The PDK used here is ASAP7 with modified .lib files: the timing, capacitance and power values were changed, while the .lef, .gds and wire RC files are unchanged. All results below are for the modified .lib, and differ from what the original PDK gives.

$ cat src/rtl/flit_pkg.sv
// Shared flit definitions: type codes, default widths, type field position and select decode.
package flit_pkg;

  localparam int DATAW    = 66;
  localparam int VCHW     = 2;
  localparam int PORTW    = 5;
  localparam int CNTW     = 32;
  localparam int TYPE_MSB = DATAW - 1;
  localparam int TYPE_LSB = DATAW - 2;

  typedef enum logic [1:0] {
    NONE = 2'b00,
    HEAD = 2'b01,
    DATA = 2'b10,
    TAIL = 2'b11
  } flit_type_e;

  typedef enum logic [1:0] {
    SRC_NONE = 2'b00,
    SRC_P0   = 2'b01,
    SRC_P1   = 2'b10
  } src_e;

  // Both-bits-set is treated as no selection, same as all-zero.
  function automatic src_e decode_sel(input logic [1:0] s);
    case (s)
      2'b01:   return SRC_P0;
      2'b10:   return SRC_P1;
      default: return SRC_NONE;
    endcase
  endfunction

endpackage

$ cat src/rtl/flit_mux2_if.sv
// Two input router ports, one-hot select and the registered output port of flit_mux2.
interface flit_mux2_if #(
  parameter int DATAW = flit_pkg::DATAW,
  parameter int VCHW  = flit_pkg::VCHW,
  parameter int PORTW = flit_pkg::PORTW
);
  logic [DATAW-1:0] idata_0;
  logic             ivalid_0;
  logic [VCHW-1:0]  ivch_0;
  logic [DATAW-1:0] idata_1;
  logic             ivalid_1;
  logic [VCHW-1:0]  ivch_1;
  logic [PORTW-1:0] sel;
  logic [DATAW-1:0] odata;
  logic             ovalid;
  logic [VCHW-1:0]  ovch;

  modport slave (
    input  idata_0, ivalid_0, ivch_0,
    input  idata_1, ivalid_1, ivch_1,
    input  sel,
    output odata, ovalid, ovch
  );

  modport master (
    output idata_0, ivalid_0, ivch_0,
    output idata_1, ivalid_1, ivch_1,
    output sel,
    input  odata, ovalid, ovch
  );
endinterface

$ cat src/rtl/flit_act_cnt.sv
// Output activity counters: saturating odata bit-toggle count and valid-flit count.
module flit_act_cnt #(
  parameter int DATAW = flit_pkg::DATAW,
  parameter int CNTW  = flit_pkg::CNTW
) (
  input  logic             clk,
  input  logic             rst_,
  input  logic             act_clr,
  input  logic             load,
  input  logic             flit_load,
  input  logic [DATAW-1:0] data_next,
  input  logic [DATAW-1:0] data_cur,
  output logic [CNTW-1:0]  act_toggles,
  output logic [CNTW-1:0]  act_flits
);
  localparam int PCW = $clog2(DATAW + 1);

  logic [DATAW-1:0] diff;
  logic [PCW-1:0]   pop;
  logic [CNTW:0]    tog_sum;
  logic [CNTW-1:0]  tog_reg, tog_next;
  logic [CNTW-1:0]  flit_reg, flit_next;

  genvar gi;
  generate
    for (gi = 0; gi < DATAW; gi++) begin : g_diff
      assign diff[gi] = data_next[gi] ^ data_cur[gi];
    end
  endgenerate

  always_comb begin
    pop = '0;
    for (int i = 0; i < DATAW; i++) begin
      pop = pop + PCW'(diff[i]);
    end
  end

  // Extra carry bit detects overflow so the count pins at all-ones.
  always_comb begin
    tog_sum   = {1'b0, tog_reg} + (CNTW+1)'(pop);
    tog_next  = tog_reg;
    flit_next = flit_reg;
    if (act_clr) begin
      tog_next  = '0;
      flit_next = '0;
    end else begin
      if (load) begin
        tog_next = tog_sum[CNTW] ? {CNTW{1'b1}} : tog_sum[CNTW-1:0];
      end
      if (flit_load && !(&flit_reg)) begin
        flit_next = flit_reg + 1'b1;
      end
    end
  end

  always_ff @(posedge clk or negedge rst_) begin
    if (!rst_) begin
      tog_reg  <= '0;
      flit_reg <= '0;
    end else begin
      tog_reg  <= tog_next;
      flit_reg <= flit_next;
    end
  end

  assign act_toggles = tog_reg;
  assign act_flits   = flit_reg;
endmodule

$ cat src/rtl/flit_mux2.sv
// Two-input flit mux with registered output; one cycle latency, no backpressure.
// Define ACT_CNT_EN to add the act_clr/act_toggles/act_flits activity counters.
module flit_mux2 #(
  parameter int DATAW = flit_pkg::DATAW,
  parameter int VCHW  = flit_pkg::VCHW,
  parameter int PORTW = flit_pkg::PORTW,
  parameter int CNTW  = flit_pkg::CNTW
) (
  input  logic            clk,
  input  logic            rst_,
  flit_mux2_if.slave      bus
`ifdef ACT_CNT_EN
  ,
  input  logic            act_clr,
  output logic [CNTW-1:0] act_toggles,
  output logic [CNTW-1:0] act_flits
`endif
);
  flit_pkg::src_e   src;
  logic [DATAW-1:0] odata_reg, data_next;
  logic [VCHW-1:0]  ovch_reg, vch_next;
  logic             ovalid_reg, valid_next;
  logic             unused_sel;

  assign unused_sel = ^bus.sel[PORTW-1:2];

  // Data and VC follow the selected port even when its valid is low.
  always_comb begin
    src        = flit_pkg::decode_sel(bus.sel[1:0]);
    data_next  = odata_reg;
    vch_next   = ovch_reg;
    valid_next = 1'b0;
    case (src)
      flit_pkg::SRC_P0: begin
        data_next  = bus.idata_0;
        vch_next   = bus.ivch_0;
        valid_next = bus.ivalid_0;
      end
      flit_pkg::SRC_P1: begin
        data_next  = bus.idata_1;
        vch_next   = bus.ivch_1;
        valid_next = bus.ivalid_1;
      end
      default: ;
    endcase
  end

  always_ff @(posedge clk or negedge rst_) begin
    if (!rst_) begin
      odata_reg  <= '0;
      ovch_reg   <= '0;
      ovalid_reg <= 1'b0;
    end else begin
      odata_reg  <= data_next;
      ovch_reg   <= vch_next;
      ovalid_reg <= valid_next;
    end
  end

  assign bus.odata  = odata_reg;
  assign bus.ovch   = ovch_reg;
  assign bus.ovalid = ovalid_reg;

`ifdef ACT_CNT_EN
  logic load;
  assign load = (src != flit_pkg::SRC_NONE);

  flit_act_cnt #(
    .DATAW (DATAW),
    .CNTW  (CNTW)
  ) u_act_cnt (
    .clk         (clk),
    .rst_        (rst_),
    .act_clr     (act_clr),
    .load        (load),
    .flit_load   (valid_next),
    .data_next   (data_next),
    .data_cur    (odata_reg),
    .act_toggles (act_toggles),
    .act_flits   (act_flits)
  );
`endif
endmodule

$ cat src/flat_wrapper.sv
// flat-port wrapper written by rule: the top's interface ports become plain ports
module flit_mux2_flat 
#(
  parameter int DATAW = flit_pkg::DATAW,
  parameter int VCHW  = flit_pkg::VCHW,
  parameter int PORTW = flit_pkg::PORTW,
  parameter int CNTW  = flit_pkg::CNTW
)
  (clk, rst_, bus_idata_0, bus_ivalid_0, bus_ivch_0, bus_idata_1, bus_ivalid_1, bus_ivch_1, bus_sel, bus_odata, bus_ovalid, bus_ovch);
  flit_mux2_if #(.DATAW(DATAW), .VCHW(VCHW), .PORTW(PORTW)) bus_i ();
  input  logic clk;
  input  logic rst_;
  input wire logic [$bits(bus_i.idata_0)-1:0] bus_idata_0;
  input wire logic [$bits(bus_i.ivalid_0)-1:0] bus_ivalid_0;
  input wire logic [$bits(bus_i.ivch_0)-1:0] bus_ivch_0;
  input wire logic [$bits(bus_i.idata_1)-1:0] bus_idata_1;
  input wire logic [$bits(bus_i.ivalid_1)-1:0] bus_ivalid_1;
  input wire logic [$bits(bus_i.ivch_1)-1:0] bus_ivch_1;
  input wire logic [$bits(bus_i.sel)-1:0] bus_sel;
  output wire logic [$bits(bus_i.odata)-1:0] bus_odata;
  output wire logic [$bits(bus_i.ovalid)-1:0] bus_ovalid;
  output wire logic [$bits(bus_i.ovch)-1:0] bus_ovch;
  assign bus_i.idata_0 = bus_idata_0;
  assign bus_i.ivalid_0 = bus_ivalid_0;
  assign bus_i.ivch_0 = bus_ivch_0;
  assign bus_i.idata_1 = bus_idata_1;
  assign bus_i.ivalid_1 = bus_ivalid_1;
  assign bus_i.ivch_1 = bus_ivch_1;
  assign bus_i.sel = bus_sel;
  assign bus_odata = bus_i.odata;
  assign bus_ovalid = bus_i.ovalid;
  assign bus_ovch = bus_i.ovch;
  flit_mux2 #(.DATAW(DATAW), .VCHW(VCHW), .PORTW(PORTW), .CNTW(CNTW)) u_core (.clk(clk), .rst_(rst_), .bus(bus_i));
endmodule
$ cat config.mk
export PLATFORM = asap7
export DESIGN_NAME = flit_mux2_flat
export DESIGN_NICKNAME = d
export VERILOG_FILES = /design/src/rtl/flit_pkg.sv /design/src/rtl/flit_mux2_if.sv /design/src/rtl/flit_act_cnt.sv /design/src/rtl/flit_mux2.sv /design/src/flat_wrapper.sv
export SDC_FILE = /design/constraint.sdc
export NUM_CORES = 1
export LEC_CHECK = 0
export BUFFER_PORTS_ARGS = -buffer_cell BUFx2_ASAP7_75t_R
export CAP_MARGIN = 20
export CORE_AREA = 1 1 11.5 22
export CORNER = TC
export CTS_CLUSTER_DIAMETER = 25
export DETAILED_ROUTE_END_ITERATION = 16
export DIE_AREA = 0 0 12.5 23
export GPL_ROUTABILITY_DRIVEN = 0
export PLACE_DENSITY = 0.45
export SYNTH_ARGS = -nofsm -noshare
export SYNTH_HDL_FRONTEND = slang
export SYNTH_SLANG_ARGS = --single-unit
export TC_NLDM_LIB_FILES = /design/modified/asap7sc7p5t_AO_RVT_TT_nldm_211120.lib /design/modified/asap7sc7p5t_INVBUF_RVT_TT_nldm_220122.lib /design/modified/asap7sc7p5t_OA_RVT_TT_nldm_211120.lib /design/modified/asap7sc7p5t_SIMPLE_RVT_TT_nldm_211120.lib /design/modified/asap7sc7p5t_SEQ_RVT_TT_nldm_220123.lib
$ cat constraint.sdc
# times in ps, capacitances in fF
create_clock -name clk -period 266 [get_ports clk]
set_input_delay 26.6 -clock clk [delete_from_list [all_inputs] [get_ports clk]]
set_output_delay 26.6 -clock clk [all_outputs]
set_load 2 [all_outputs]
$ cat asap7_excerpts/config.mk
# Some lines of asap7/config.mk
# A value set with ?= is a default, which the design's own settings replace.
export DONT_USE_CELLS          = *x1p*_ASAP7* *xp*_ASAP7*
export DONT_USE_CELLS          += SDF* ICG*
export MIN_ROUTING_LAYER       ?= M2
export MIN_CLK_ROUTING_LAYER   ?= M4
export MAX_ROUTING_LAYER       ?= M7
$ cat asap7_excerpts/tech.lef
# Some lines of asap7/lef/asap7_tech_1x_201209.lef
LAYER M2
  TYPE ROUTING ;
  DIRECTION HORIZONTAL ;
  WIDTH 0.018 ;
  PITCH 0.045 0.036 ;
END M2
LAYER M3
  TYPE ROUTING ;
  DIRECTION VERTICAL ;
  PITCH 0.036 ;
  WIDTH 0.018 ;
END M3
LAYER M4
  TYPE ROUTING ;
  DIRECTION HORIZONTAL ;
  PITCH 0.048 ;
  WIDTH 0.024 ;
END M4
LAYER M5
  TYPE ROUTING ;
  DIRECTION VERTICAL ;
  PITCH 0.048 ;
  WIDTH 0.024 ;
END M5
LAYER M6
  TYPE ROUTING ;
  DIRECTION HORIZONTAL ;
  PITCH 0.064 ;
  WIDTH 0.032 ;
END M6
LAYER M7
  TYPE ROUTING ;
  DIRECTION VERTICAL ;
  PITCH 0.064 ;
  WIDTH 0.032 ;
  TYPE ROUTING ;
  DIRECTION VERTICAL ;
END M7
# Some lines of asap7/lef/asap7sc7p5t_28_R_1x_220121a.lef
SITE asap7sc7p5t
  CLASS CORE ;
  SIZE 0.054 BY 0.270 ;
END asap7sc7p5t
$ cat asap7_excerpts/setRC.tcl
# Some lines of asap7/setRC.tcl
# kohm/um and fF/um, for estimates until the routed wires are extracted.
set_layer_rc -layer M2 -resistance 4.62311E-02 -capacitance 1.84542E-01
set_layer_rc -layer M3 -resistance 3.63251E-02 -capacitance 1.53955E-01
set_layer_rc -layer M4 -resistance 2.03083E-02 -capacitance 1.89434E-01
set_layer_rc -layer M5 -resistance 1.93005E-02 -capacitance 1.71593E-01
set_layer_rc -layer M6 -resistance 1.18619E-02 -capacitance 1.76146E-01
set_layer_rc -layer M7 -resistance 1.25311E-02 -capacitance 1.47030E-01
set_wire_rc -signal -resistance 3.23151E-02 -capacitance 1.73323E-01
set_wire_rc -clock -resistance 5.13971E-02 -capacitance 1.44549E-01
$ cat asap7_excerpts/modified/cells.lib
/* modified .lib: these are not the original PDK's values */
/* Excerpt of the modified library that the flow read. It holds, for a selection of cell families,
   the type with the most total area after synthesis (run 1). Some cells of the worst setup path
   after layout (run 1) are included. Some of that path's arcs have their delay table, with only the
   index points near the path's slews and loads. The other tables are samples, cut to their first
   index points. All files have the units and conditions of the first. Other cells, attributes and
   tables are omitted. */
/* /design/modified/asap7sc7p5t_AO_RVT_TT_nldm_211120.lib (modified) */
library (asap7sc7p5t_AO_RVT_TT_nldm_211120) {
  delay_model : table_lookup;
  capacitive_load_unit (1,ff);
  leakage_power_unit : "1pW";
  time_unit : "1ps";
  voltage_unit : "1V";
  nom_voltage : 0.7;
  lu_table_template (delay_template_7x7_x1) {
    variable_1 : input_net_transition;
    variable_2 : total_output_net_capacitance;
  }
  power_lut_template (power_template_7x7_x1) {
    variable_1 : input_transition_time;
    variable_2 : total_output_net_capacitance;
  }
  cell (AO221x1_ASAP7_75t_R) {
    area : 0.1458;
    leakage_power () {
      value : 175.266;
    }
    pin (Y) {
      direction : output;
      function : "(A1 * A2) + (B1 * B2) + (C)";
      timing () {
        related_pin : "A1";
        timing_sense : positive_unate;
        timing_type : combinational;
        cell_rise (delay_template_7x7_x1) {
          index_1 ("5, 10");
          index_2 ("0.72, 1.44");
          values ( \
            "27.102, 31.1298", \
            "28.627, 32.6512" \
          );
        }
      }
      internal_power () {
        related_pin : "C";
        when : "(!A1 * !A2 * !B1 * !B2)";
        rise_power (power_template_7x7_x1) {
          index_1 ("5, 10");
          index_2 ("0.72, 1.44");
          values ( \
            "0.102985, 0.107126", \
            "0.100511, 0.104474" \
          );
        }
      }
    }
    pin (A1) {
      direction : input;
      capacitance : 0.325618;
    }
    pin (A2) {
      direction : input;
      capacitance : 0.301948;
    }
    pin (B1) {
      direction : input;
      capacitance : 0.357307;
    }
    pin (B2) {
      direction : input;
      capacitance : 0.334618;
    }
    pin (C) {
      direction : input;
      capacitance : 0.332344;
    }
  }
}
/* /design/modified/asap7sc7p5t_INVBUF_RVT_TT_nldm_220122.lib (modified) */
library (asap7sc7p5t_INVBUF_RVT_TT_nldm_211120) {
  lu_table_template (delay_template_7x7_x1) {
    variable_1 : input_net_transition;
    variable_2 : total_output_net_capacitance;
  }
  cell (BUFx2_ASAP7_75t_R) {
    area : 0.0729;
    leakage_power () {
      value : 190.996;
    }
    pin (Y) {
      direction : output;
      function : "A";
      timing () {
        related_pin : "A";
        timing_sense : positive_unate;
        timing_type : combinational;
        cell_rise (delay_template_7x7_x1) {
          index_1 ("20, 40");
          index_2 ("1.44, 2.88");
          values ( \
            "26.6492, 30.618", \
            "33.1549, 37.248" \
          );
        }
      }
    }
    pin (A) {
      direction : input;
      capacitance : 0.464823;
    }
  }
  cell (INVx1_ASAP7_75t_R) {
    area : 0.04374;
    leakage_power () {
      value : 113.573;
    }
    pin (Y) {
      direction : output;
      function : "!A";
      timing () {
        related_pin : "A";
        timing_sense : negative_unate;
        timing_type : combinational;
        cell_rise (delay_template_7x7_x1) {
          index_1 ("20, 40, 80");
          index_2 ("0.72, 1.44");
          values ( \
            "16.4623, 21.6814", \
            "22.2797, 29.392", \
            "29.939, 39.9351" \
          );
        }
      }
    }
    pin (A) {
      direction : input;
      capacitance : 0.421551;
    }
  }
}
/* /design/modified/asap7sc7p5t_OA_RVT_TT_nldm_211120.lib (modified) */
library (asap7sc7p5t_OA_RVT_TT_nldm_211120) {
  lu_table_template (delay_template_7x7_x1) {
    variable_1 : input_net_transition;
    variable_2 : total_output_net_capacitance;
  }
  cell (OA211x2_ASAP7_75t_R) {
    area : 0.11664;
    leakage_power () {
      value : 324.814;
    }
    pin (Y) {
      direction : output;
      function : "(A1 * B * C) + (A2 * B * C)";
      timing () {
        related_pin : "A1";
        timing_sense : positive_unate;
        timing_type : combinational;
        cell_rise (delay_template_7x7_x1) {
          index_1 ("5, 10");
          index_2 ("1.44, 2.88, 5.76");
          values ( \
            "43.5022, 50.4253, 61.9842", \
            "45.8321, 52.764, 64.3092" \
          );
        }
      }
    }
    pin (A1) {
      direction : input;
      capacitance : 0.434402;
    }
    pin (A2) {
      direction : input;
      capacitance : 0.460048;
    }
    pin (B) {
      direction : input;
      capacitance : 0.350493;
    }
    pin (C) {
      direction : input;
      capacitance : 0.359964;
    }
  }
}
/* /design/modified/asap7sc7p5t_SIMPLE_RVT_TT_nldm_211120.lib (modified) */
library (asap7sc7p5t_SIMPLE_RVT_TT_nldm_211120) {
  lu_table_template (delay_template_7x7_x1) {
    variable_1 : input_net_transition;
    variable_2 : total_output_net_capacitance;
  }
  power_lut_template (power_template_7x7_x1) {
    variable_1 : input_transition_time;
    variable_2 : total_output_net_capacitance;
  }
  cell (AND2x2_ASAP7_75t_R) {
    area : 0.08748;
    leakage_power () {
      value : 284.593;
    }
    pin (Y) {
      direction : output;
      function : "(A * B)";
      timing () {
        related_pin : "A";
        timing_sense : positive_unate;
        timing_type : combinational;
        cell_rise (delay_template_7x7_x1) {
          index_1 ("5, 10");
          index_2 ("1.44, 2.88");
          values ( \
            "24.7232, 29.2821", \
            "26.2643, 30.8095" \
          );
        }
      }
    }
    pin (A) {
      direction : input;
      capacitance : 0.483326;
    }
    pin (B) {
      direction : input;
      capacitance : 0.526322;
    }
  }
  cell (NAND2x1_ASAP7_75t_R) {
    area : 0.08748;
    leakage_power () {
      value : 200.718;
    }
    pin (Y) {
      direction : output;
      function : "(!A) + (!B)";
      timing () {
        related_pin : "A";
        timing_sense : negative_unate;
        timing_type : combinational;
        cell_rise (delay_template_7x7_x1) {
          index_1 ("5, 10, 20");
          index_2 ("0.72, 1.44");
          values ( \
            "12.6601, 16.2764", \
            "14.7528, 18.4879", \
            "19.2159, 22.8805" \
          );
        }
      }
    }
    pin (A) {
      direction : input;
      capacitance : 0.871361;
    }
    pin (B) {
      direction : input;
      capacitance : 0.871491;
    }
  }
  cell (NOR2x1_ASAP7_75t_R) {
    area : 0.08748;
    leakage_power () {
      value : 138.686;
    }
    pin (Y) {
      direction : output;
      function : "(!A * !B)";
      timing () {
        related_pin : "A";
        timing_sense : negative_unate;
        timing_type : combinational;
        cell_rise (delay_template_7x7_x1) {
          index_1 ("5, 10");
          index_2 ("0.72, 1.44, 2.88");
          values ( \
            "10.9205, 14.2217, 20.7252", \
            "12.6897, 16.017, 22.5543" \
          );
        }
      }
      internal_power () {
        related_pin : "B";
        rise_power (power_template_7x7_x1) {
          index_1 ("5, 10, 20");
          index_2 ("0.72, 1.44, 2.88");
          values ( \
            "0.221239, 0.225574, 0.22869", \
            "0.214224, 0.220896, 0.222747", \
            "0.209408, 0.212964, 0.216913" \
          );
        }
      }
    }
    pin (A) {
      direction : input;
      capacitance : 0.951292;
    }
    pin (B) {
      direction : input;
      capacitance : 0.966321;
    }
  }
  cell (TIEHIx1_ASAP7_75t_R) {
    area : 0.04374;
    leakage_power () {
      value : 1.62214;
    }
    pin (H) {
      direction : output;
      function : "1";
    }
  }
  cell (XOR2x2_ASAP7_75t_R) {
    area : 0.16038;
    leakage_power () {
      value : 354.157;
    }
    pin (Y) {
      direction : output;
      function : "(A * !B) + (!A * B)";
      timing () {
        related_pin : "A";
        timing_sense : positive_unate;
        timing_type : combinational;
        when : "!B";
        cell_rise (delay_template_7x7_x1) {
          index_1 ("5, 10");
          index_2 ("1.44, 2.88");
          values ( \
            "22.1734, 25.9339", \
            "23.3346, 27.0925" \
          );
        }
      }
    }
    pin (A) {
      direction : input;
      capacitance : 0.782711;
    }
    pin (B) {
      direction : input;
      capacitance : 0.826226;
    }
  }
}
/* /design/modified/asap7sc7p5t_SEQ_RVT_TT_nldm_220123.lib (modified) */
library (asap7sc7p5t_SEQ_RVT_TT_nldm_220123) {
  lu_table_template (delay_template_7x7) {
    variable_1 : input_net_transition;
    variable_2 : total_output_net_capacitance;
  }
  power_lut_template (passive_power_template_7x1) {
    variable_1 : input_transition_time;
  }
  cell (DFFASRHQNx1_ASAP7_75t_R) {
    area : 0.37908;
    leakage_power () {
      value : 539.598;
    }
    pin (QN) {
      direction : output;
      function : "IQN";
      timing () {
        related_pin : "CLK";
        timing_sense : non_unate;
        timing_type : rising_edge;
        cell_fall (delay_template_7x7) {
          index_1 ("10, 20, 40, 80");
          index_2 ("0.72, 1.44, 2.88");
          values ( \
            "49.7056, 55.0693, 63.4298", \
            "52.7944, 58.1595, 66.5217", \
            "57.9997, 63.3713, 71.736", \
            "65.5427, 70.9321, 79.2991" \
          );
        }
      }
    }
    pin (CLK) {
      direction : input;
      capacitance : 0.407351;
      internal_power () {
        when : "(!D * !RESETN * !SETN * !QN)";
        rise_power (passive_power_template_7x1) {
          index_1 ("5, 10");
          values ( \
            "0.178899, 0.176952" \
          );
        }
      }
    }
    pin (D) {
      direction : input;
      capacitance : 0.494278;
    }
    pin (RESETN) {
      direction : input;
      capacitance : 0.651015;
    }
    pin (SETN) {
      direction : input;
      capacitance : 0.949916;
    }
    ff (IQN,IQNN) {
      clear : "!SETN";
      clocked_on : "CLK";
      next_state : "!D";
      preset : "!RESETN";
    }
  }
}
(results with the modified .lib)
# Word level (Yosys, flattened, before mapping)
# Cells that the tools add are included.
# classes
addsub,0
mul,0
div,0
order_cmp,0
eq_ne,4
shifts,0
muxes,4
bitwise,0
reduce_logical,1
# ops
operator,n
one-hot mux 66 bit (2 select lines),1
one-hot mux 2 bit (2 select lines),2
equality test 2 x 1 -> 1 bit (second input constant),2
equality test 2 bit (second input constant),2
one-hot mux 1 bit (2 select lines),1
nonzero test 2 bit,1
# word_totals
ff_bits,69
latch_bits,0
mem_bits_rw,0
rom_bits,0
in_bits,145
output_inout_bits,69
memories,0

# Depth between registers and ports, before layout
# Gate-level depths: netlist (run 1).
# depth
depth_word,4
mapped_depth,7
depth_no_buf,3

# Worst setup path before layout (run 1)
# OpenSTA, ideal clock, no wires.
# synth_timing
kind,input port to flip-flop
start,input port bus_sel[1]
end,"register u_core.odata_reg[26], in the netlist u_core.bus.odata[26]"
setup_time_ps,7.6
t_arrival_ps,211.1
slack_ps,47.3
path_stages,7
n_path_buf,4
cell_sequence,BUFx3 > XOR2x2 > BUFx12f > BUFx12f > NOR2x1 > AO221x1 > BUFx2
# synth_via
elab_chain_len,4
# synth_rtl
element,line,rtl
"start, declared",flat_wrapper.sv:19,input wire logic [$bits(bus_i.sel)-1:0] bus_sel;
equality test 2 bit / equality test 2 x 1 -> 1 bit (equally long branches),flit_pkg.sv:26,case (s)
one-hot mux 2 bit (2 select lines) *,flit_pkg.sv:26,
equality test 2 bit / equality test 2 x 1 -> 1 bit (equally long branches),flit_mux2.sv:33,case (src)
one-hot mux 66 bit (2 select lines) / nonzero test 2 bit (equally long branches),n/a,
"end signal, assigned",flit_mux2.sv:54,odata_reg <= data_next;
"end, declared",flit_mux2.sv:20,"logic [DATAW-1:0] odata_reg, data_next;"
# Mark *: on every way between the ends. The rest lies on a longest branch, timed or not.
# A chain may end at the register's enable or synchronous reset.

# Worst setup path after layout (run 1)
# layout_timing
start,"register u_core.odata_reg[56], in the netlist u_core.bus.odata[56]"
end,output port bus_odata[56]
# layout_lines
element,line,rtl
"end, declared",flat_wrapper.sv:20,output wire logic [$bits(bus_i.odata)-1:0] bus_odata;
# No word-level cell between the ends.

# Use of the excerpt's cells after synthesis (run 1)
# synth_cell_usage
cell_type,n,area_um2
DFFASRHQNx1,69,26.157
AO221x1,67,9.769
NOR2x1,69,6.036
BUFx2,82,5.978
INVx1,70,3.062
XOR2x2,1,0.160
OA211x2,1,0.117
AND2x2,1,0.087
NAND2x1,1,0.087
TIEHIx1,1,0.044
other types (5),11,1.735
all cells,373,53.232

# Cell delays on the worst setup path of the routed design (run 1)
# Extracted parasitics: loads include the wires, and delays are computed at the effective capacitance, not at the whole load.
# layout_launch
kind,flip-flop to output port
launch_clock_arrival_ps,76.2
# layout_path_arcs
cell_type,arc,edge_in_out,input_wire_delay_ps,input_transition_ps,load_cap_fF,arc_delay_ps,t_out_ps
DFFASRHQNx1,CLK -> QN,rise -> fall,0.0,25.3,1.83,61.7,137.9
INVx1,A -> Y,fall -> rise,0.1,28.6,0.73,19.0,157.0
BUFx2,A -> Y,rise -> rise,0.1,20.5,2.81,30.3,187.4
# layout_path_end
t_arrival_ps,188.0
required_ps,239.4
slack_ps,51.4

(results with the modified .lib)
==> impl_metrics.tcl, run 1 <==
set metrics [dict create \
    critPathSlowestCell "DFFASRHQNx1" \
    die_h_um 23 \
    powerDensity_nw_per_um2 7170 \
    period_share 0.807 \
    r2r_end "u_core.bus.odata[56]$_DFFE_PN0P_" \
    critPathMaxStageDelay_ps 62 \
    cts_root_buf "BUFx4" \
    ff2ff_path_depth 3 \
    rows 77 \
    grt_pass1_wl_um 2420 \
    wl_m4_um 150 \
    io_pins 214 \
    cts_buffers 9 \
    clockBufferDepth 2 \
    postPlaceCellArea_um2 69.6 \
    ys_seq_area_frac 0.491 \
    whs_ps 6.85 \
    synth_top_flop_cell "DFFASRHQNx1" \
    grt_start_max_net_pins 70 \
    cp.required_ps 239 \
    cts_sinks 69 \
    crit_type "reg -> out" \
    synthToLayoutAreaGrowth_pct 71.0 \
    synthTopCellsByCount "82 x BUFx2, 70 x INVx1, 69 x DFFASRHQNx1, 69 x NOR2x1, 67 x AO221x1" \
    diodes 0 \
    drtIter0Drc 171 \
    synth_cells 373 \
    cts_tree "done" \
    m3_length_um 861 \
    path_clk_slew_ps 25 \
    final_layout_size_suffix_gt1_frac 0.595 \
    irDropWorstVdd_uv 2620 \
    regArea_um2 26.2 \
    routed_via_density 5.21 \
    rsz0062_at_grt "no" \
    max_slew_margin 0.567 \
    htreeDepth 3 \
    worstMarginPinSlew_ps 138 \
    synthesis.area_um2 53.2 \
    cap_viol_max_count 0 \
    place_hpwl_um 1130 \
    drt-total-wl_um 1680 \
    cts_resized 0 \
    skew_ps 0 \
    post-synth-top-area-fraction 0.491 \
    dieArea_um2 288 \
    worstPathCellList "INVx1, BUFx2" \
    ctsHoldBuffers 150 \
    maxSlewViolCount 0 \
    synth_seq_cells 69 \
    syn_area_per_cell_um2 0.143 \
    hold_viol_final 0 \
    grt_use_total 0.0676 \
    cp_data_arrival_time_ps 188 \
    worstSetupEndpoint "bus_odata[56]" \
    p_leak_nw 91.7 \
    startpoint "u_core.bus.odata[56]$_DFFE_PN0P_" \
    cts_setup_buffers 0 \
    port_buffers 210 \
    end_kind "output pin" \
    die_x_um 12.5 \
    start_util 0.246 \
    synth.most_common_cell "BUFx2" \
    grt-ovfl-total 0 \
    synth_cell_types 15 \
    cp-start-kind "flip-flop" \
    drtPass1Iterations 4 \
    fmax_mhz 4660 \
    rr_startpoint "u_core.bus.odata[56]$_DFFE_PN0P_" \
    drc 0 \
    multiInputGateArea_um2 16.6 \
    rrSetupSlack_ps 92 \
    nFillCells 1126 \
    yosysTopAreaCell "DFFASRHQNx1" \
    synthTopCellsByArea "DFFASRHQNx1 49%, AO221x1 18%, NOR2x1 11%" \
    yosysWarningCount 1 \
    finalInstanceArea_um2 91.0 \
    routedWlPerCell_um 1.66 \
    largest_reg_flops 66 \
    wl_m2_um 528 \
    outcome "completed" \
    insertion_delay_ps 75 \
    period_minus_slack_ps 215 \
    layout.nets 1003 \
    hp-class "in -> reg" \
    via_count 5285 \
    async_flop_share 1.00 \
    grt_pass1_vias 5106 \
    setup_viol 0 \
    path_max_fanout 3 \
    coreArea_um2 217 \
    ant_nets 0 \
    tns_ps 0 \
]
-- power by group --
group / switching (mW) / leakage [nW] / internal, mW
Sequential: 0.0277 / 22.2 / 0.200
Clock: 0.0950 / 2.13 / 0.0500
Combinational: 0.130 / 67.4 / 0.150
Total: 0.253 / 91.7 / 0.400
-- routing by layer --
metal | track usage | vias up | part of all wire
M7 | 0 | - | 0
M6 | 0 | 0 | 0
M5 | 0.0541 | 0 | 0.082
M4 | 0.0274 | 127 | 0.089
M3 | 0.136 | 314 | 0.51
M2 | 0.115 | 2778 | 0.31
M1 | - | 2066 | -
-- cell families after synthesis --
group	count (synthesis)	share of synthesized area
other cells	1	0.000822
simple gates	71	0.117
buf+inv	160	0.196
compound gates	71	0.192
flops	69	0.491
xor+xnor	1	0.00301
-- through the flow --
step	instances	total power, mW	util	setup WS, ps
floorplan	441	0.391	-	47.3
global placement	724	0.439	0.321	34.3
detailed placement	724	0.439	0.321	30.9
CTS	887	0.633	0.377	44.7
global route	1014	0.691	0.420	35.0
finish	1014	0.653	0.420	51.4
-- worst min path at each step --
stage / start / endpoint / slack (ps) / depth (start not counted)
4_1_cts: bus_idata_0[1] / u_core.bus.odata[1]$_DFFE_PN0P_ / -28 / 2
3_5_place_dp: bus_sel[0] / u_core.bus.odata[56]$_DFFE_PN0P_ / 49 / 2
6_report: bus_idata_0[56] / u_core.bus.odata[56]$_DFFE_PN0P_ / 7 / 5
5_1_grt: bus_idata_0[56] / u_core.bus.odata[56]$_DFFE_PN0P_ / 2 / 5
2_1_floorplan: rst_ / u_core.bus.odata[0]$_DFFE_PN0P_ / 7 / 0
3_3_place_gp: bus_sel[0] / u_core.bus.odata[56]$_DFFE_PN0P_ / 49 / 2
-- layout make-up --
class / count / share of cell area
clock buffers: 9 / 0.0101
flip-flops and latches: 69 / 0.287
repair buffers: 496 / 0.401
well taps: 154 / 0.0493
clock inverters: 4 / 0.00304
multi-input cells: 143 / 0.182
tie cells: 69 / 0.0332
inverters: 70 / 0.0336
-- cell usage in the layout, fill, tap and decap left out, drive strengths merged --
| cell type | instances |
|---|---|
| BUF | 505 |
| INV | 74 |
| NOR2 | 69 |
| DFFASRHQN | 69 |
| TIEHI | 69 |
| AO221 | 67 |
| AND2 | 1 |
| AO22 | 1 |
| AO21 | 1 |
| NAND2 | 1 |
| OA211 | 1 |
| AOI21 | 1 |
| XOR2 | 1 |
-- critical path: cells and delay by family (launching register included) --
family	cells	cell delay (ps)
buffers and inverters	2	49
flip-flops	1	62
Note: power is estimated with default switching activity, not from simulation.
==> inputs of run 2 (changes only) <==
--- a/config.mk
+++ b/config.mk
@@ -13,7 +13,7 @@
 export DETAILED_ROUTE_END_ITERATION = 16
 export DIE_AREA = 0 0 12.5 23
 export GPL_ROUTABILITY_DRIVEN = 0
-export PLACE_DENSITY = 0.45
+export PLACE_DENSITY = 0.47
 export SYNTH_ARGS = -nofsm -noshare
 export SYNTH_HDL_FRONTEND = slang
 export SYNTH_SLANG_ARGS = --single-unit
==> constraint.sdc (replaced) <==
# times in ps, capacitances in fF
create_clock -name clk -period 180 [get_ports clk]
set_input_delay 18 -clock clk [delete_from_list [all_inputs] [get_ports clk]]
set_output_delay 18 -clock clk [all_outputs]
set_load 2 [all_outputs]
(results with the modified .lib)
==> run 2 against run 1 <==
Non-clock buffer count rose by 90. The run now ends with setup timing unresolved. Largest power group unchanged. Critical endpoint is now bus_odata[11]. Critical path depth did not move. Global-route usage grew 0.28 points. Sequential share of layout area is 3.2 points lower.
==> impl_metrics.tcl, run 2 (synthesized netlist as in run 1, its figures left out) <==
set metrics [dict create \
    cp-start-kind "flip-flop" \
    synthToLayoutAreaGrowth_pct 92.8 \
    clockBufferDepth 2 \
    setup_viol 69 \
    drt-total-wl_um 1750 \
    drtPass1Iterations 4 \
    dieArea_um2 288 \
    failed_checks "setup timing" \
    cp_data_arrival_time_ps 181 \
    io_pins 214 \
    regArea_um2 26.2 \
    ant_nets 0 \
    insertion_delay_ps 76 \
    diodes 0 \
    final_util 0.474 \
    worstMarginPinSlew_ps 160 \
    outcome "complete, but fails checks" \
    p_leak_nw 117 \
    powerDensity_nw_per_um2 10800 \
    rows 77 \
    cts_root_buf "BUFx4" \
    power_mw 1.11 \
    rr_startpoint "u_core.bus.odata[27]$_DFFE_PN0P_" \
    cts_buffers 9 \
    path_max_fanout 2 \
    grt_start_max_net_pins 70 \
    maxSlewViolCount 0 \
    routed_via_density 5.12 \
    layout_common_cells "415 x BUFx2, 138 x BUFx3, 69 x DFFASRHQNx1, 69 x TIEHIx1" \
    path_clk_slew_ps 25 \
    start_util 0.246 \
    largest_reg_flops 66 \
    port_buffers 210 \
    drc 0 \
    hold_viol_final 0 \
    cap_viol_max_count 0 \
    multiInputGateArea_um2 16.7 \
    drtIter0Drc 160 \
    layout.nets 1093 \
    cts_sinks 69 \
    cts_tree "done" \
    worst_slack_ps -19.5 \
    die_x_um 12.5 \
    coreArea_um2 217 \
    final_layout_size_suffix_gt1_frac 0.691 \
    via_count 5664 \
    place_hpwl_um 1120 \
    fmax_mhz 5010 \
    grt_use_total 0.0704 \
    critPathSlowestCell "DFFASRHQNx1" \
    startpoint "u_core.bus.odata[11]$_DFFE_PN0P_" \
    grt-ovfl-total 0 \
    irDropWorstVdd_uv 3670 \
    critPathMaxStageDelay_ps 61 \
    grt_pass1_wl_um 2520 \
    skew_ps 0 \
    period_share 1.11 \
    hp-class "in -> async" \
    end_kind "output pin" \
    rsz0062_at_grt "yes" \
    final_common_cell "BUFx2" \
    worstPathCellList "INVx1, BUFx3" \
    nFillCells 1075 \
    cp.required_ps 162 \
    htreeDepth 3 \
    routedWlPerCell_um 1.59 \
    grt_pass1_vias 5324 \
    crit_type "reg -> out" \
    max_slew_margin 0.501 \
    period_minus_slack_ps 199 \
    die_h_um 23 \
]
==> run 2: cell count changes in the layout (fill, tap and decap cells not counted), sizes merged <==
cell / before / now
INV: 74 / 76
BUF: 505 / 595
==> run 2: critical path, delay by kind of cell, from the launching register on <==
| family | cells | cell delay, ps |
|---|---|---|
| flops | 1 | 61 |
| buf+inv | 2 | 45 |
==> run 2: per-stage QoR <==
step / setup slack (ps) / hold WS (ps) / std cells / setup TNS [ps] / area [µm²]
6_report: -19.5 / 8.52 / 1106 / -910 / 103
4_1_cts: -25.7 / -35.2 / 960 / -1322 / 89.8
2_1_floorplan: -18.5 / -1.47 / 441 / -838 / 56.9
5_1_grt: -30.8 / 1.75 / 1106 / -1746 / 103
3_3_place_gp: -17.6 / 45.9 / 729 / -905 / 70.4
3_5_place_dp: -22.2 / 45.8 / 729 / -1182 / 70.4
==> run 2: power breakdown <==
group | leakage [nW] | switching [mW] | internal (mW)
Clock | 2.13 | 0.141 | 0.0745
Sequential | 22.2 | 0.0398 | 0.295
Combinational | 92.5 | 0.234 | 0.328
==> run 2: routing by layer <==
layer  GRT usage  wire, µm  up-vias  part of all wire
M4        0.0274       154      115             0.088
M3         0.150       927      351              0.53
M1             -         -     2248                 -
M6             0         0        0                 0
M7             0         0        -                 0
M5        0.0428       122        2             0.070
M2         0.123       549     2948              0.31
==> run 2: cell type report <==
cell class	count	share of cell area
timing repair buffer	586	0.459
inverter	70	0.0376
tie	69	0.0294
multi-input combinational	143	0.163
tap	154	0.0438
clock buffer	9	0.00895
sequential	69	0.255
clock inverter	6	0.00327
==> run 2: repair_timing <==
item	4_1_cts	5_1_grt
setup buffers	54	27
endpoints found under the setup margin	69	69
hold buffers	162	119
endpoints found under the hold margin	138	138
cloned	0	0
gates resized for setup	94	62
pin swaps	0	0
==> run 2: final timing paths <==
check,endpoint,slack [ps],cells past startpoint
worst min-delay path,u_core.bus.odata[17]$_DFFE_PN0P_,9,4
worst max register to register,u_core.bus.odata[27]$_DFFE_PN0P_,0.3,5
max in group asynchronous,u_core.bus.ovch[0]$_DFFE_PN0P_,116,4
worst min register to register,u_core.bus.odata[56]$_DFFE_PN0P_,93,3
worst max-delay path,bus_odata[11],-19,2
min in group clk,u_core.bus.odata[18]$_DFFE_PN0P_,10,4
==> inputs of run 3 (changes only) <==
--- a/config.mk
+++ b/config.mk
@@ -13,7 +13,7 @@
 export DETAILED_ROUTE_END_ITERATION = 16
 export DIE_AREA = 0 0 12.5 23
 export GPL_ROUTABILITY_DRIVEN = 0
-export PLACE_DENSITY = 0.47
+export PLACE_DENSITY = 0.45
 export SYNTH_ARGS = -nofsm -noshare
 export SYNTH_HDL_FRONTEND = slang
 export SYNTH_SLANG_ARGS = --single-unit
==> constraint.sdc (replaced) <==
# times in ps, capacitances in fF
create_clock -name clk -period 230 [get_ports clk]
set_input_delay 23 -clock clk [delete_from_list [all_inputs] [get_ports clk]]
set_output_delay 23 -clock clk [all_outputs]
set_load 2 [all_outputs]
(results with the modified .lib)
==> run 3 against run 2 <==
The run now ends clean. Via count is 6.8% lower. Clock power is 22% lower. Die area stayed put. Critical path type unchanged. Critical endpoint is now bus_odata[12].
==> impl_metrics.tcl, run 3 (synthesized netlist as in run 1, its figures left out) <==
set metrics [dict create \
    skew_ps 0 \
    htreeDepth 3 \
    die_x_um 12.5 \
    wl_m4_um 162 \
    diodes 0 \
    cp_data_arrival_time_ps 187 \
    max_slew_margin 0.379 \
    setup_viol 0 \
    layout_common_cells "487 x BUFx2, 72 x INVx1, 69 x NOR2x1, 69 x DFFASRHQNx1, 69 x TIEHIx1" \
    routedWlPerCell_um 1.61 \
    cts_sinks 69 \
    crit_buf_inv 2 \
    cap_viol_max_count 0 \
    crit_family "flip-flops" \
    worst_slack_ps 20.2 \
    drc 0 \
    drtPass1Iterations 4 \
    crit_type "reg -> out" \
    path_max_fanout 2 \
    path_clk_slew_ps 25 \
    worstPathCellList "INVx1, BUFx2" \
    place_ws_ps 17.9 \
    grt_pass1_vias 5023 \
    cts_root_buf "BUFx4" \
    routed_via_density 5.20 \
    drt-total-wl_um 1640 \
    insertion_delay_ps 76 \
    whs_ps 4.34 \
    clockBufferDepth 2 \
    port_buffers 210 \
    grt_use_total 0.0675 \
    fmax_mhz 4770 \
    powerDensity_nw_per_um2 8280 \
    via_count 5281 \
    largest_reg_flops 66 \
    grt_start_max_net_pins 70 \
    start_util 0.246 \
    cts_resized 0 \
    final_layout_size_suffix_gt1_frac 0.594 \
    hold_viol_final 0 \
    layout.nets 1004 \
    worstMarginPinSlew_ps 199 \
    cts_buffers 9 \
    nFillCells 1111 \
    wl_m2_um 500 \
    critPathMaxStageDelay_ps 62 \
    p_leak_nw 92.3 \
    rows 77 \
    period_minus_slack_ps 210 \
    hp-class "in -> reg" \
    coreArea_um2 217 \
    io_pins 214 \
    cts_tree "done" \
    finalInstanceArea_um2 91.3 \
    synthToLayoutAreaGrowth_pct 71.6 \
    cts_setup_buffers 0 \
    cp-start-kind "flip-flop" \
    irDropWorstVdd_uv 3440 \
    cp.required_ps 207 \
    rsz0062_at_grt "no" \
    dieArea_um2 288 \
    ant_nets 0 \
    m3_length_um 861 \
    critPathSlowestCell "DFFASRHQNx1" \
    end_kind "output pin" \
    tns_ps 0 \
    final_common_cell "BUFx2" \
    die_h_um 23 \
    outcome "completed" \
    drtIter0Drc 140 \
    maxSlewViolCount 0 \
    place_hpwl_um 1150 \
    period_share 0.912 \
    postPlaceCellArea_um2 69.9 \
    grt_pass1_wl_um 2390 \
    grt-ovfl-total 0 \
]
==> run 3: path summary, 6_finish.rpt <==
kind | startpoint | endpoint | slack (ps) | depth (start not counted)
worst max-delay path | u_core.bus.odata[12]$_DFFE_PN0P_ | bus_odata[12] | 20 | 2
min in group asynchronous | rst_ | u_core.bus.odata[18]$_DFFE_PN0P_ | 11 | 4
max in group asynchronous | rst_ | u_core.bus.odata[31]$_DFFE_PN0P_ | 151 | 4
worst min register to register | u_core.bus.odata[56]$_DFFE_PN0P_ | u_core.bus.odata[56]$_DFFE_PN0P_ | 92 | 3
worst max register to register | u_core.bus.odata[56]$_DFFE_PN0P_ | u_core.bus.odata[56]$_DFFE_PN0P_ | 58 | 3
worst min-delay path | bus_idata_0[56] | u_core.bus.odata[56]$_DFFE_PN0P_ | 4 | 5
==> run 3: stage by stage <==
stage	instances	utilization	total power [mW]
4_1_cts	889	0.379	0.732
6_report	1016	0.422	0.756
5_1_grt	1016	0.422	0.802
3_5_place_dp	725	0.323	0.510
2_1_floorplan	441	-	0.452
3_3_place_gp	725	0.323	0.508
==> run 3: repair_timing <==
action,4_1_cts,5_1_grt
hold buffers,150,127
hold endpoints to repair,138,137
setup endpoints to repair,0,0
==> run 3: layout make-up <==
class,count,area (µm²),area share
Clock buffer,9,0.919,0.0101
Clock inverter,5,0.306,0.00335
Inverter,70,3.06,0.0335
Multi-Input combinational cell,143,16.6,0.182
Sequential cell,69,26.2,0.286
Tap cell,154,4.49,0.0492
Tie cell,69,3.02,0.0330
Timing Repair Buffer,497,36.8,0.403
==> run 3: routing by layer <==
metal / part of all wire / up-vias / global-route usage
M5: 0.068 / 0 / 0.0455
M1: - / 2069 / -
M4: 0.099 / 118 / 0.0335
M3: 0.53 / 336 / 0.138
M7: 0 / - / 0
M2: 0.31 / 2758 / 0.115
M6: 0 / 0 / 0
==> run 3: worst reg2reg max path, stage delays in order (launching register included) <==
cell and delay (ps):
DFFASRHQNx1 61, OA211x2 61, AOI21x1 16, BUFx2 23
==> run 3: power by group <==
part           total, mW  internal [mW]  switching [mW]
clock network      0.167         0.0582           0.109
registers          0.263          0.231          0.0324
logic              0.326          0.175           0.150
